--- config.mk ---
export PLATFORM = ihp-sg13g2
export DESIGN_NAME = bank_read_sequencer
export DESIGN_NICKNAME = d
export VERILOG_FILES = /design/src/rtl/bank_read_sequencer.sv
export SDC_FILE = /design/constraint.sdc
export NUM_CORES = 1
export LEC_CHECK = 0
export BUFFER_PORTS_ARGS = -buffer_cell sg13g2_buf_2
export CORE_MARGIN = 20
export CORE_UTILIZATION = 50
export CTS_CLUSTER_SIZE = 6
export DETAILED_ROUTE_END_ITERATION = 12
export PLACE_DENSITY_LB_ADDON = 0.05
export SYNTH_ARGS = -nofsm -noshare
export SYNTH_HDL_FRONTEND = slang
export SYNTH_SLANG_ARGS = --single-unit
export TNS_END_PERCENT = 50
--- constraint.sdc ---
create_clock -name clk -period 2.5 [get_ports clk]
set_input_delay 0.125 -clock clk [delete_from_list [all_inputs] [get_ports clk]]
set_output_delay 0.125 -clock clk [all_outputs]
set_load 0.005 [all_outputs]
--- src/rtl/bank_read_sequencer.sv ---
// rtl/bank_read_sequencer.sv - two-requester round-robin byte read sequencer for the four-bank byte mux
//
// Accepts a start byte address and length from each of two requesters and
// arbitrates between them round-robin. It steps the mux bank/byte select one
// byte per cycle and realigns the mux's registered output into a tagged byte
// stream.
//
// Ports:
//   clk, rst               clock, asynchronous active-high reset
//   req_valid[1:0]         per-requester request, held until granted
//   req_addr0/1 [3:0]      start byte address {bank, byte}
//   req_len0/1 [LEN_W-1:0] byte count (0 is treated as 1)
//   req_grant[1:0]         one-hot acceptance strobe; addr/len sampled at the end of this cycle
//   bank_sel/byte_sel      mux select, registered, held when idle
//   mux_data[7:0]          mux output, valid the cycle after sel is sampled
//   byte_valid/data/src/last  output byte stream, no backpressure
//   busy                   high from the cycle after grant until the last byte is delivered
module bank_read_sequencer #(
  parameter int LEN_W = 8
) (
  input  logic             clk,
  input  logic             rst,
  input  logic [1:0]       req_valid,
  input  logic [3:0]       req_addr0,
  input  logic [3:0]       req_addr1,
  input  logic [LEN_W-1:0] req_len0,
  input  logic [LEN_W-1:0] req_len1,
  output logic [1:0]       req_grant,
  output logic [1:0]       bank_sel,
  output logic [1:0]       byte_sel,
  input  logic [7:0]       mux_data,
  output logic             byte_valid,
  output logic [7:0]       byte_data,
  output logic             byte_src,
  output logic             byte_last,
  output logic             busy
);

  typedef enum logic [1:0] {IDLE, ISSUE, DRAIN} state_t;

  state_t           state;
  logic [3:0]       addr;     // {bank_sel, byte_sel} currently presented to the mux
  logic [LEN_W-1:0] cnt;      // bytes still to present, including the current one
  logic             pref;     // requester that wins when both are pending
  logic             src;      // owner of the burst in progress
  logic [LEN_W-1:0] len_pick;
  logic [1:0]       grant_c;

  // Issue-side tags; they travel two stages to line up with byte_data
  // (stage 1 matches mux_data, stage 2 matches the byte_data register).
  logic             issued;
  logic             issued_last;
  logic             v1;
  logic             s1;
  logic             l1;

  assign bank_sel = addr[3:2];
  assign byte_sel = addr[1:0];

  // The grant decision is made in the IDLE cycle itself so that the select is
  // already on the mux in the following cycle; this gives the 3-cycle
  // grant-to-first-byte latency.
  always_comb begin
    grant_c = 2'b00;
    if (state == IDLE && !rst) begin
      if (req_valid == 2'b11)
        grant_c = pref ? 2'b10 : 2'b01;
      else
        grant_c = req_valid;
    end
  end

  assign req_grant   = grant_c;
  assign len_pick    = grant_c[1] ? req_len1 : req_len0;
  assign issued      = (state == ISSUE);
  assign issued_last = (state == ISSUE) && (cnt == LEN_W'(1));

  always_ff @(posedge clk or posedge rst) begin
    if (rst) begin
      state <= IDLE;
      addr  <= 4'h0;
      cnt   <= '0;
      pref  <= 1'b0;
      src   <= 1'b0;
      busy  <= 1'b0;
    end else begin
      case (state)
        IDLE: begin
          if (grant_c != 2'b00) begin
            src   <= grant_c[1];
            addr  <= grant_c[1] ? req_addr1 : req_addr0;
            cnt   <= (len_pick == '0) ? LEN_W'(1) : len_pick;
            pref  <= ~grant_c[1];
            busy  <= 1'b1;
            state <= ISSUE;
          end
        end
        ISSUE: begin
          // Last byte address stays on the mux while the pipe drains.
          if (cnt == LEN_W'(1)) begin
            state <= DRAIN;
          end else begin
            addr <= addr + 4'd1;
            cnt  <= cnt - LEN_W'(1);
          end
        end
        DRAIN: begin
          if (byte_valid && byte_last) begin
            busy  <= 1'b0;
            state <= IDLE;
          end
        end
        default: state <= IDLE;
      endcase
    end
  end

  always_ff @(posedge clk or posedge rst) begin
    if (rst) begin
      v1         <= 1'b0;
      s1         <= 1'b0;
      l1         <= 1'b0;
      byte_valid <= 1'b0;
      byte_data  <= 8'h00;
      byte_src   <= 1'b0;
      byte_last  <= 1'b0;
    end else begin
      v1         <= issued;
      s1         <= src;
      l1         <= issued_last;
      byte_valid <= v1;
      byte_src   <= s1;
      byte_last  <= v1 && l1;
      if (v1)
        byte_data <= mux_data;
    end
  end

endmodule
==> impl_metrics.toml, run 1 <==
[cells_and_area]
final_cell_mix = "buf_2, dfrbpq_1, mux2_1"
regArea_um2 = 1519
layout_commonest_cell = "buf_2"
syn2layout_area_growth_pct = 20.83
multi_input_area_um2 = 1232
drive_gt1_share_pct = 29.87
nFillCells = 281
final_nets = 268
antenna_cells = 0

[synthesis]
ys_warn_count = 1
avgSynthCellArea_um2 = 18.07
ys_ff_latch = 31
synth_top_area_share_pct = 51.89
synth.distinct_cells = 25
syn_inst = 162
synth_area_um2 = 2927
synth_area_leaders = "dfrbpq_1, mux2_1, o21ai_1"
synth_nets = 198
yosys.area.top_type = "dfrbpq_1"
ys_seq_area_share_pct = 51.89

[timing]
fin_crit_sh_pct = 61.27
tightest_slew_ns = 0.4428
relSlewSlack_pct = 82.34
setup_viol = 0
clock_skew_ns = 0.003950
finalSetupTns_ns = 0
drv_fanout = 0
period_needed_ns = 1.532
drv_slew = 0
clock.fmax_mhz = 652.8
rsz0062_at_grt = "false"
whs_ns = 0.1033
hold_viol = 0

[global_routing]
grt_util_all_layers_pct = 6.487
gr-total-overflow = 0
grt_first_pass_wirelength_mm = 9.489
antenna_found_initial = 0
grt_max_degree = 9
grt_pass1_vias = 1440

[route]
drt_pre_antenna_iters = 4
drc = 0
wl_per_cell_um = 26.01
wl_mm = 6.008
vias = 1373
ant_nets = 0
dr.first_iter.drc_count = 86
avgViaCountPerCell = 5.944

[cts]
postCtsSetupBuffers = 0
cts_tree = "built"
clk_path_buf_depth = 2
numCtsBuffers = 9
clk_latency_ns = 0.22
root_buffer = "buf_4"
cts.clk_slew.worst_paths_ns = 0.04
cts_resized = 0
cts_hold_buffers = 0
htreeDepth = 3
clock-sinks = 31

[power]
ir_worst_vdd_v = 0.002694
power_mw = 1.754
leakage_nw = 142.1
power_density_nw_per_um2 = 496.1

[floorplan]
taps = 0
fp.dieW_um = 116.5
core_um2 = 5481
die_h_um = 116.5
initial_core_util_pct = 53.39
rows = 19
ios = 54
design.die.area_um2 = 13570

[placement]
post-dp-hpwl_mm = 4.924
place_congestion = 0.5125
io_buffers = 53

[flow_run]
drv_cap = 0

[min_path]
hold_path.class = "primary input to flip-flop"

[setup_path]
cp-start-kind = "flip-flop"
worstSetupPathType = "flip-flop to flip-flop"
worst-path-max-fanout = 8
endpoint_kind = "flip-flop"
worstPathRequired_ns = 2.60
crit_arrival_ns = 1.63

[run_status]
outcome = "complete, no violations"
synthesized netlist by cell type (all sizes together):
cell type and n:
nor4 6, or4 1, nand3 7, a21oi 11, mux2 19, nor2 9, buf 6, or2 1
nor2b 1, a22oi 6, nand2b 5, nand2 10, nand4 4, dfrbpq 31, and2 5, a21o 4
nor3 7, inv 13, o21ai 16
final timing paths:
kind                                  start           end  slack (ns)  cells past startpoint
worst max-delay path               state[1]        cnt[4]        0.97                      7
worst min-delay path            mux_data[1]  byte_data[1]        0.10                      2
worst max register to register     state[1]        cnt[4]        0.97                      7
worst min register to register           s1      byte_src        0.20                      0
max in group asynchronous               rst  byte_data[5]        2.03                      3
min in group asynchronous               rst            l1        0.17                      2
stage by stage:
stage,utilization (%),setup WS [ns],instances,instance area [um2]
final,64.52,0.9682,231,3536
after global routing,64.52,0.7750,231,3536
after CTS,64.52,0.9583,231,3536
after detailed placement,62.03,0.9703,221,3400
after global placement,62.03,1.052,221,3400
after floorplan,-,1.354,162,2927
sequential cells by signal, summed over array words and instances (netlist names), 2 cells and up:
signal / flops
addr: 4
state: 2
cnt: 8
byte_data: 8
area by class of cell:
type                    instances  share of cell area, %
clock inverters                 1                 0.1539
repair buffers                 65                  16.06
clock buffers                   9                  3.694
inverters                      13                  2.309
multi-input cells             112                  34.84
flip-flops and latches         31                  42.94
layer usage:
metal	routed length [um]	global-route usage (%)	part of all wire, %
Metal3	2431	9.340	40
Metal2	3446	17.72	57
Metal4	130	0	2.2
Metal5	0	0	0
cell families (layout without fill, tap and decap cells):
| family | Yosys count | after routing | share of synthesized area (%) |
|---|---|---|---|
| mux | 19 | 19 | 11.78 |
| compound gates | 37 | 37 | 12.52 |
| flops | 31 | 31 | 51.89 |
| buf+inv | 19 | 88 | 6.014 |
| simple gates | 56 | 56 | 17.79 |
power by group:
part / internal [mW] / switching (mW) / total, mW
sequential: 0.915 / 0.102 / 1.02
clock: 0.132 / 0.114 / 0.246
combinational: 0.246 / 0.244 / 0.490
total: 1.29 / 0.460 / 1.75
worst max-delay path, cell delays in order (launching register included):
cell and delay [ns]:
dfrbpq_1 0.20, nor3_2 0.17, nand3_1 0.31, inv_4 0.09, buf_1 0.23, mux2_1 0.21, o21ai_1 0.11, a22oi_1 0.09
No activity file was read; power rests on OpenSTA's default activity.
==> inputs of run 2 (changes only) <==
--- a/config.mk
+++ b/config.mk
@@ -7,7 +7,7 @@
 export LEC_CHECK = 0
 export BUFFER_PORTS_ARGS = -buffer_cell sg13g2_buf_2
 export CORE_MARGIN = 20
-export CORE_UTILIZATION = 50
+export CORE_UTILIZATION = 47
 export CTS_CLUSTER_SIZE = 6
 export DETAILED_ROUTE_END_ITERATION = 12
 export PLACE_DENSITY_LB_ADDON = 0.05
==> constraint.sdc (replaced) <==
create_clock -name clk -period 1.3 [get_ports clk]
set_input_delay 0.065 -clock clk [delete_from_list [all_inputs] [get_ports clk]]
set_output_delay 0.065 -clock clk [all_outputs]
set_load 0.005 [all_outputs]
==> run 2 against run 1 <==
Net effect:
- hold slack got worse by 0.062 ns
- sequential share of layout area decreased by 0.67 points
- via count increased by 2.0%
- wire length decreased by 0.97%
- global-route usage decreased by 0.20 points
- worst setup slack got worse by 0.83 ns
- power increased by 93%
- critical path type unchanged
- register-to-register slack got worse by 0.83 ns
- clock power increased by 88%
- utilization decreased by 4.1 points
- design area increased by 1.6%
- die area increased by 4.2%
==> impl_metrics.toml, run 2 (synthesis results as in run 1) <==
[run_status]
outcome = "complete, no violations"

[min_path]
holdPathEnd = "byte_data[5]"
hold_path.class = "primary input to flip-flop"
hold_depth = 2
hold_start = "mux_data[5]"

[cells_and_area]
layout_commonest_cell = "buf_2"
final_cell_area_um2 = 3593
syn2layout_area_growth_pct = 22.75
drive_gt1_share_pct = 30.80
final_nets = 274
top_regs = "byte_data (8), cnt (8), addr (4)"
final_cell_mix = "buf_2, dfrbpq_1, mux2_1"
antenna_cells = 0

[floorplan]
rows = 20
design.die.area_um2 = 14140
taps = 0
core_um2 = 5951
ios = 54
die_h_um = 118.9
fp.dieW_um = 118.9
initial_core_util_pct = 49.18

[flow_run]
drv_cap = 0

[setup_path]
cpLargestDelayFamily = "buffers and inverters"
slowest_stage = "dfrbpq_1"
timing.rr.end = "addr[3]"
critPathBufInv = 3
critPathMaxStageDelay_ns = 0.20
rrSetupSlack_ns = 0.13
cp_cell_sequence = "nor3_2 > nand3_1 > buf_4 > inv_4 > buf_2 > mux2_1 > o21ai_1 > a21oi_1"
crit_arrival_ns = 1.26
worstSetupPathType = "flip-flop to flip-flop"
endpoint_kind = "flip-flop"
reg2reg_depth = 8
worst-path-max-fanout = 8
worstPathRequired_ns = 1.39
cp-start-kind = "flip-flop"
reg2reg_from = "state[1]"

[timing]
hold_viol = 0
fin_crit_sh_pct = 89.68
setup_ws_ns = 0.1341
clock.fmax_mhz = 857.7
clock_skew_ns = 0.002763
drv_slew = 0
finalSetupTns_ns = 0
drv_fanout = 0
rsz0062_at_grt = "false"
period_needed_ns = 1.166
tightest_slew_ns = 0.3680
relSlewSlack_pct = 85.32
setup_viol = 0

[cts]
clock-sinks = 31
clk_latency_ns = 0.21
numCtsBuffers = 9
cts_hold_buffers = 0
cts_resized = 0
htreeDepth = 3
root_buffer = "buf_4"
cts_tree = "built"
clk_path_buf_depth = 2
cts.clk_slew.worst_paths_ns = 0.04

[route]
drc = 0
vias = 1401
wl_metal4_um = 115
wl_metal2_mm = 3.332
wl_per_cell_um = 25.11
metal3WireLength_mm = 2.503
drt_pre_antenna_iters = 4
ant_nets = 0
dr.first_iter.drc_count = 71
avgViaCountPerCell = 5.911
wl_mm = 5.950

[placement]
io_buffers = 53
place_area_um2 = 3442
place_congestion = 0.5248
place_ws_ns = 0.1028
post-dp-hpwl_mm = 4.910

[power]
power_density_nw_per_um2 = 940.4
leakage_nw = 163.3
ir_worst_vdd_v = 0.005435
power_mw = 3.378

[global_routing]
grt_first_pass_wirelength_mm = 9.576
grt_util_all_layers_pct = 6.284
antenna_found_initial = 0
gr-total-overflow = 0
grt_pass1_vias = 1457
grt_max_degree = 9
-- run 2: power by group --
part | internal, mW | total (mW) | switching, mW
Sequential | 1.76 | 1.96 | 0.196
Clock | 0.255 | 0.463 | 0.208
Combinational | 0.488 | 0.959 | 0.470
-- run 2: final cells by class --
type                    count  area (um2)
clock inverters             1       5.443
inverters                  13       81.65
fillers                   338        2359
repair buffers             71       624.2
flip-flops and latches     31        1519
clock buffers               9       130.6
multi-input cells         112        1232
-- run 2: what timing repair did --
action | CTS | global route
endpoints found under the hold margin | 0 | 0
setup endpoints to repair | 0 | 1
setup buffers | 0 | 1
-- run 2: how the worst max path moves through the flow --
stage,slack (ns),endpoint,startpoint,depth (start not counted)
after floorplan,0.15,cnt[3],state[1],7
after global placement,0.17,addr[3],state[1],7
after detailed placement,0.10,addr[3],state[0],7
after CTS,0.1,addr[3],state[0],7
after global routing,0.05,addr[3],state[0],8
final,0.13,addr[3],state[1],8
-- run 2: per-layer routing --
layer | share of wire, % | GRT usage [%]
Metal5 | 0 | 0
Metal4 | 1.9 | 0
Metal3 | 42 | 9.408
Metal2 | 56 | 16.69
-- run 2: through the flow --
| step | instances | utilization (%) | hold WS (ns) |
|---|---|---|---|
| after floorplan | 162 | - | 0.1836 |
| after global placement | 226 | 57.84 | 0.1895 |
| after detailed placement | 226 | 57.84 | 0.1904 |
| after CTS | 236 | 60.12 | 0.03251 |
| after global routing | 237 | 60.37 | 0.02308 |
| final | 237 | 60.37 | 0.04123 |
==> inputs of run 3 (changes only) <==
--- a/config.mk
+++ b/config.mk
@@ -6,11 +6,14 @@
 export NUM_CORES = 1
 export LEC_CHECK = 0
 export BUFFER_PORTS_ARGS = -buffer_cell sg13g2_buf_2
+export CAP_MARGIN = 15
+export CORE_ASPECT_RATIO = 1.2
 export CORE_MARGIN = 20
 export CORE_UTILIZATION = 47
 export CTS_CLUSTER_SIZE = 6
 export DETAILED_ROUTE_END_ITERATION = 12
 export PLACE_DENSITY_LB_ADDON = 0.05
+export SKIP_LAST_GASP = 1
 export SYNTH_ARGS = -nofsm -noshare
 export SYNTH_HDL_FRONTEND = slang
 export SYNTH_SLANG_ARGS = --single-unit
==> run 3 against run 2 <==
Net effect:
- combinational power down 1%
- cell count down 0.42%
- power about the same
- design area down 0.45%
- clock power up 2%
- clock skew up 0.0041 ns
- die area up 0.18%
- count of clock-buffer cells in the layout unchanged
- non-clock buffer count down 1
- worst setup slack worse by 0.020 ns
==> impl_metrics.toml, run 3 (synthesis results as in run 1) <==
[run_status]
outcome = "complete, no violations"

[cells_and_area]
syn2layout_area_growth_pct = 22.19
antenna_cells = 0
final_nets = 273
final_core_util_pct = 60.13
drive_gt1_share_pct = 30.08
top_regs = "byte_data (8), cnt (8), addr (4)"
layout_commonest_cell = "buf_2"
stdcell_count = 236
final_cell_mix = "buf_2, dfrbpq_1, mux2_1"

[cts]
cts_tree = "built"
clk_path_buf_depth = 2
numCtsBuffers = 9
cts.clk_slew.worst_paths_ns = 0.04
clk_latency_ns = 0.21
htreeDepth = 3
postCtsSetupBuffers = 0
clock-sinks = 31
root_buffer = "buf_4"

[timing]
clock.fmax_mhz = 843.6
rsz0062_at_grt = "false"
setup_viol = 0
hold_viol = 0
drv_slew = 0
finalSetupTns_ns = 0
relSlewSlack_pct = 86.13
whs_ns = 0.04215
tightest_slew_ns = 0.3478
clock_skew_ns = 0.006892
period_needed_ns = 1.185
drv_fanout = 0
fin_crit_sh_pct = 91.19

[placement]
place_congestion = 0.5195
post-dp-hpwl_mm = 4.886
io_buffers = 53
dp_cells = 226

[route]
avgViaCountPerCell = 5.987
wl_mm = 6.017
dr.first_iter.drc_count = 75
drc = 0
drt_pre_antenna_iters = 4
wl_per_cell_um = 25.50
vias = 1413
ant_nets = 0

[global_routing]
grt_util_all_layers_pct = 6.231
grt_first_pass_wirelength_mm = 9.432
grt_max_degree = 9
gr-total-overflow = 0
grt_pass1_vias = 1467
antenna_found_initial = 0

[setup_path]
worst-path-max-fanout = 8
endpoint_kind = "flip-flop"
worstPathRequired_ns = 1.39
cp-start-kind = "flip-flop"
crit_arrival_ns = 1.28
worstSetupPathType = "flip-flop to flip-flop"

[floorplan]
die_h_um = 126.4
initial_core_util_pct = 49.21
ios = 54
fp.dieW_um = 112.0
taps = 0
rows = 22
design.die.area_um2 = 14170
core_um2 = 5948

[power]
power_density_nw_per_um2 = 944.7
ir_worst_vdd_v = 0.009354
leakage_nw = 165.7

[min_path]
hold_path.class = "primary input to flip-flop"

[flow_run]
drv_cap = 0
## run 3: cell types whose count changed in the layout (fill, tap and decap cells not counted), sizes merged
cell	before	now
buf	80	79
## run 3: path summary, 6_finish.rpt
kind | from | endpoint | slack [ns] | cells past startpoint
max | state[1] | addr[3] | 0.11 | 7
min | mux_data[7] | byte_data[7] | 0.04 | 2
max reg2reg | state[1] | addr[3] | 0.11 | 7
min reg2reg | s1 | byte_src | 0.20 | 0
max in group asynchronous | rst | byte_data[1] | 0.90 | 3
min in group asynchronous | rst | state[1] | 0.34 | 3
## run 3: power by group
group	total [mW]	switching (mW)	internal (mW)
logic	0.946	0.464	0.482
registers	1.96	0.202	1.76
clock network	0.470	0.215	0.255
## run 3: final cells by class
class | count | area (um2)
sequential | 31 | 1519
fill | 332 | 2371
inverter | 13 | 81.65
clock buffer | 9 | 130.6
timing repair buffer | 70 | 607.8
clock inverter | 1 | 5.443
multi-input combinational | 112 | 1232
## run 3: worst max-delay path, stage by stage, from the launching register on
cell and delay, ns:
dfrbpq_1 0.20, nor3_2 0.13, nand3_1 0.17, inv_4 0.10, buf_2 0.13, mux2_1 0.17, o21ai_1 0.09, a21oi_1 0.08
## run 3: metrics by stage
| step | power (mW) | setup WS (ns) | area (um2) |
|---|---|---|---|
| 2_1_floorplan | 2.612 | 0.1537 | 2927 |
| 3_3_place_gp | 2.893 | 0.1686 | 3440 |
| 3_5_place_dp | 2.924 | 0.1207 | 3440 |
| 4_1_cts | 3.398 | 0.1045 | 3576 |
| 5_1_grt | 3.570 | 0.001446 | 3576 |
| 6_report | 3.378 | 0.1145 | 3576 |
## run 3: routing by layer
layer / vias up / wire length (um) / GRT usage [%]
Metal4: 0 / 82 / 0
Metal1: 752 / - / -
Metal2: 638 / 3481 / 17.71
Metal3: 23 / 2453 / 8.458
Metal5: - / 0 / 0
## run 3: repair_timing
action                     in CTS  in global routing
hold buffers                    0                  0
setup endpoints to repair       0                  1
gates resized for setup         0                  0
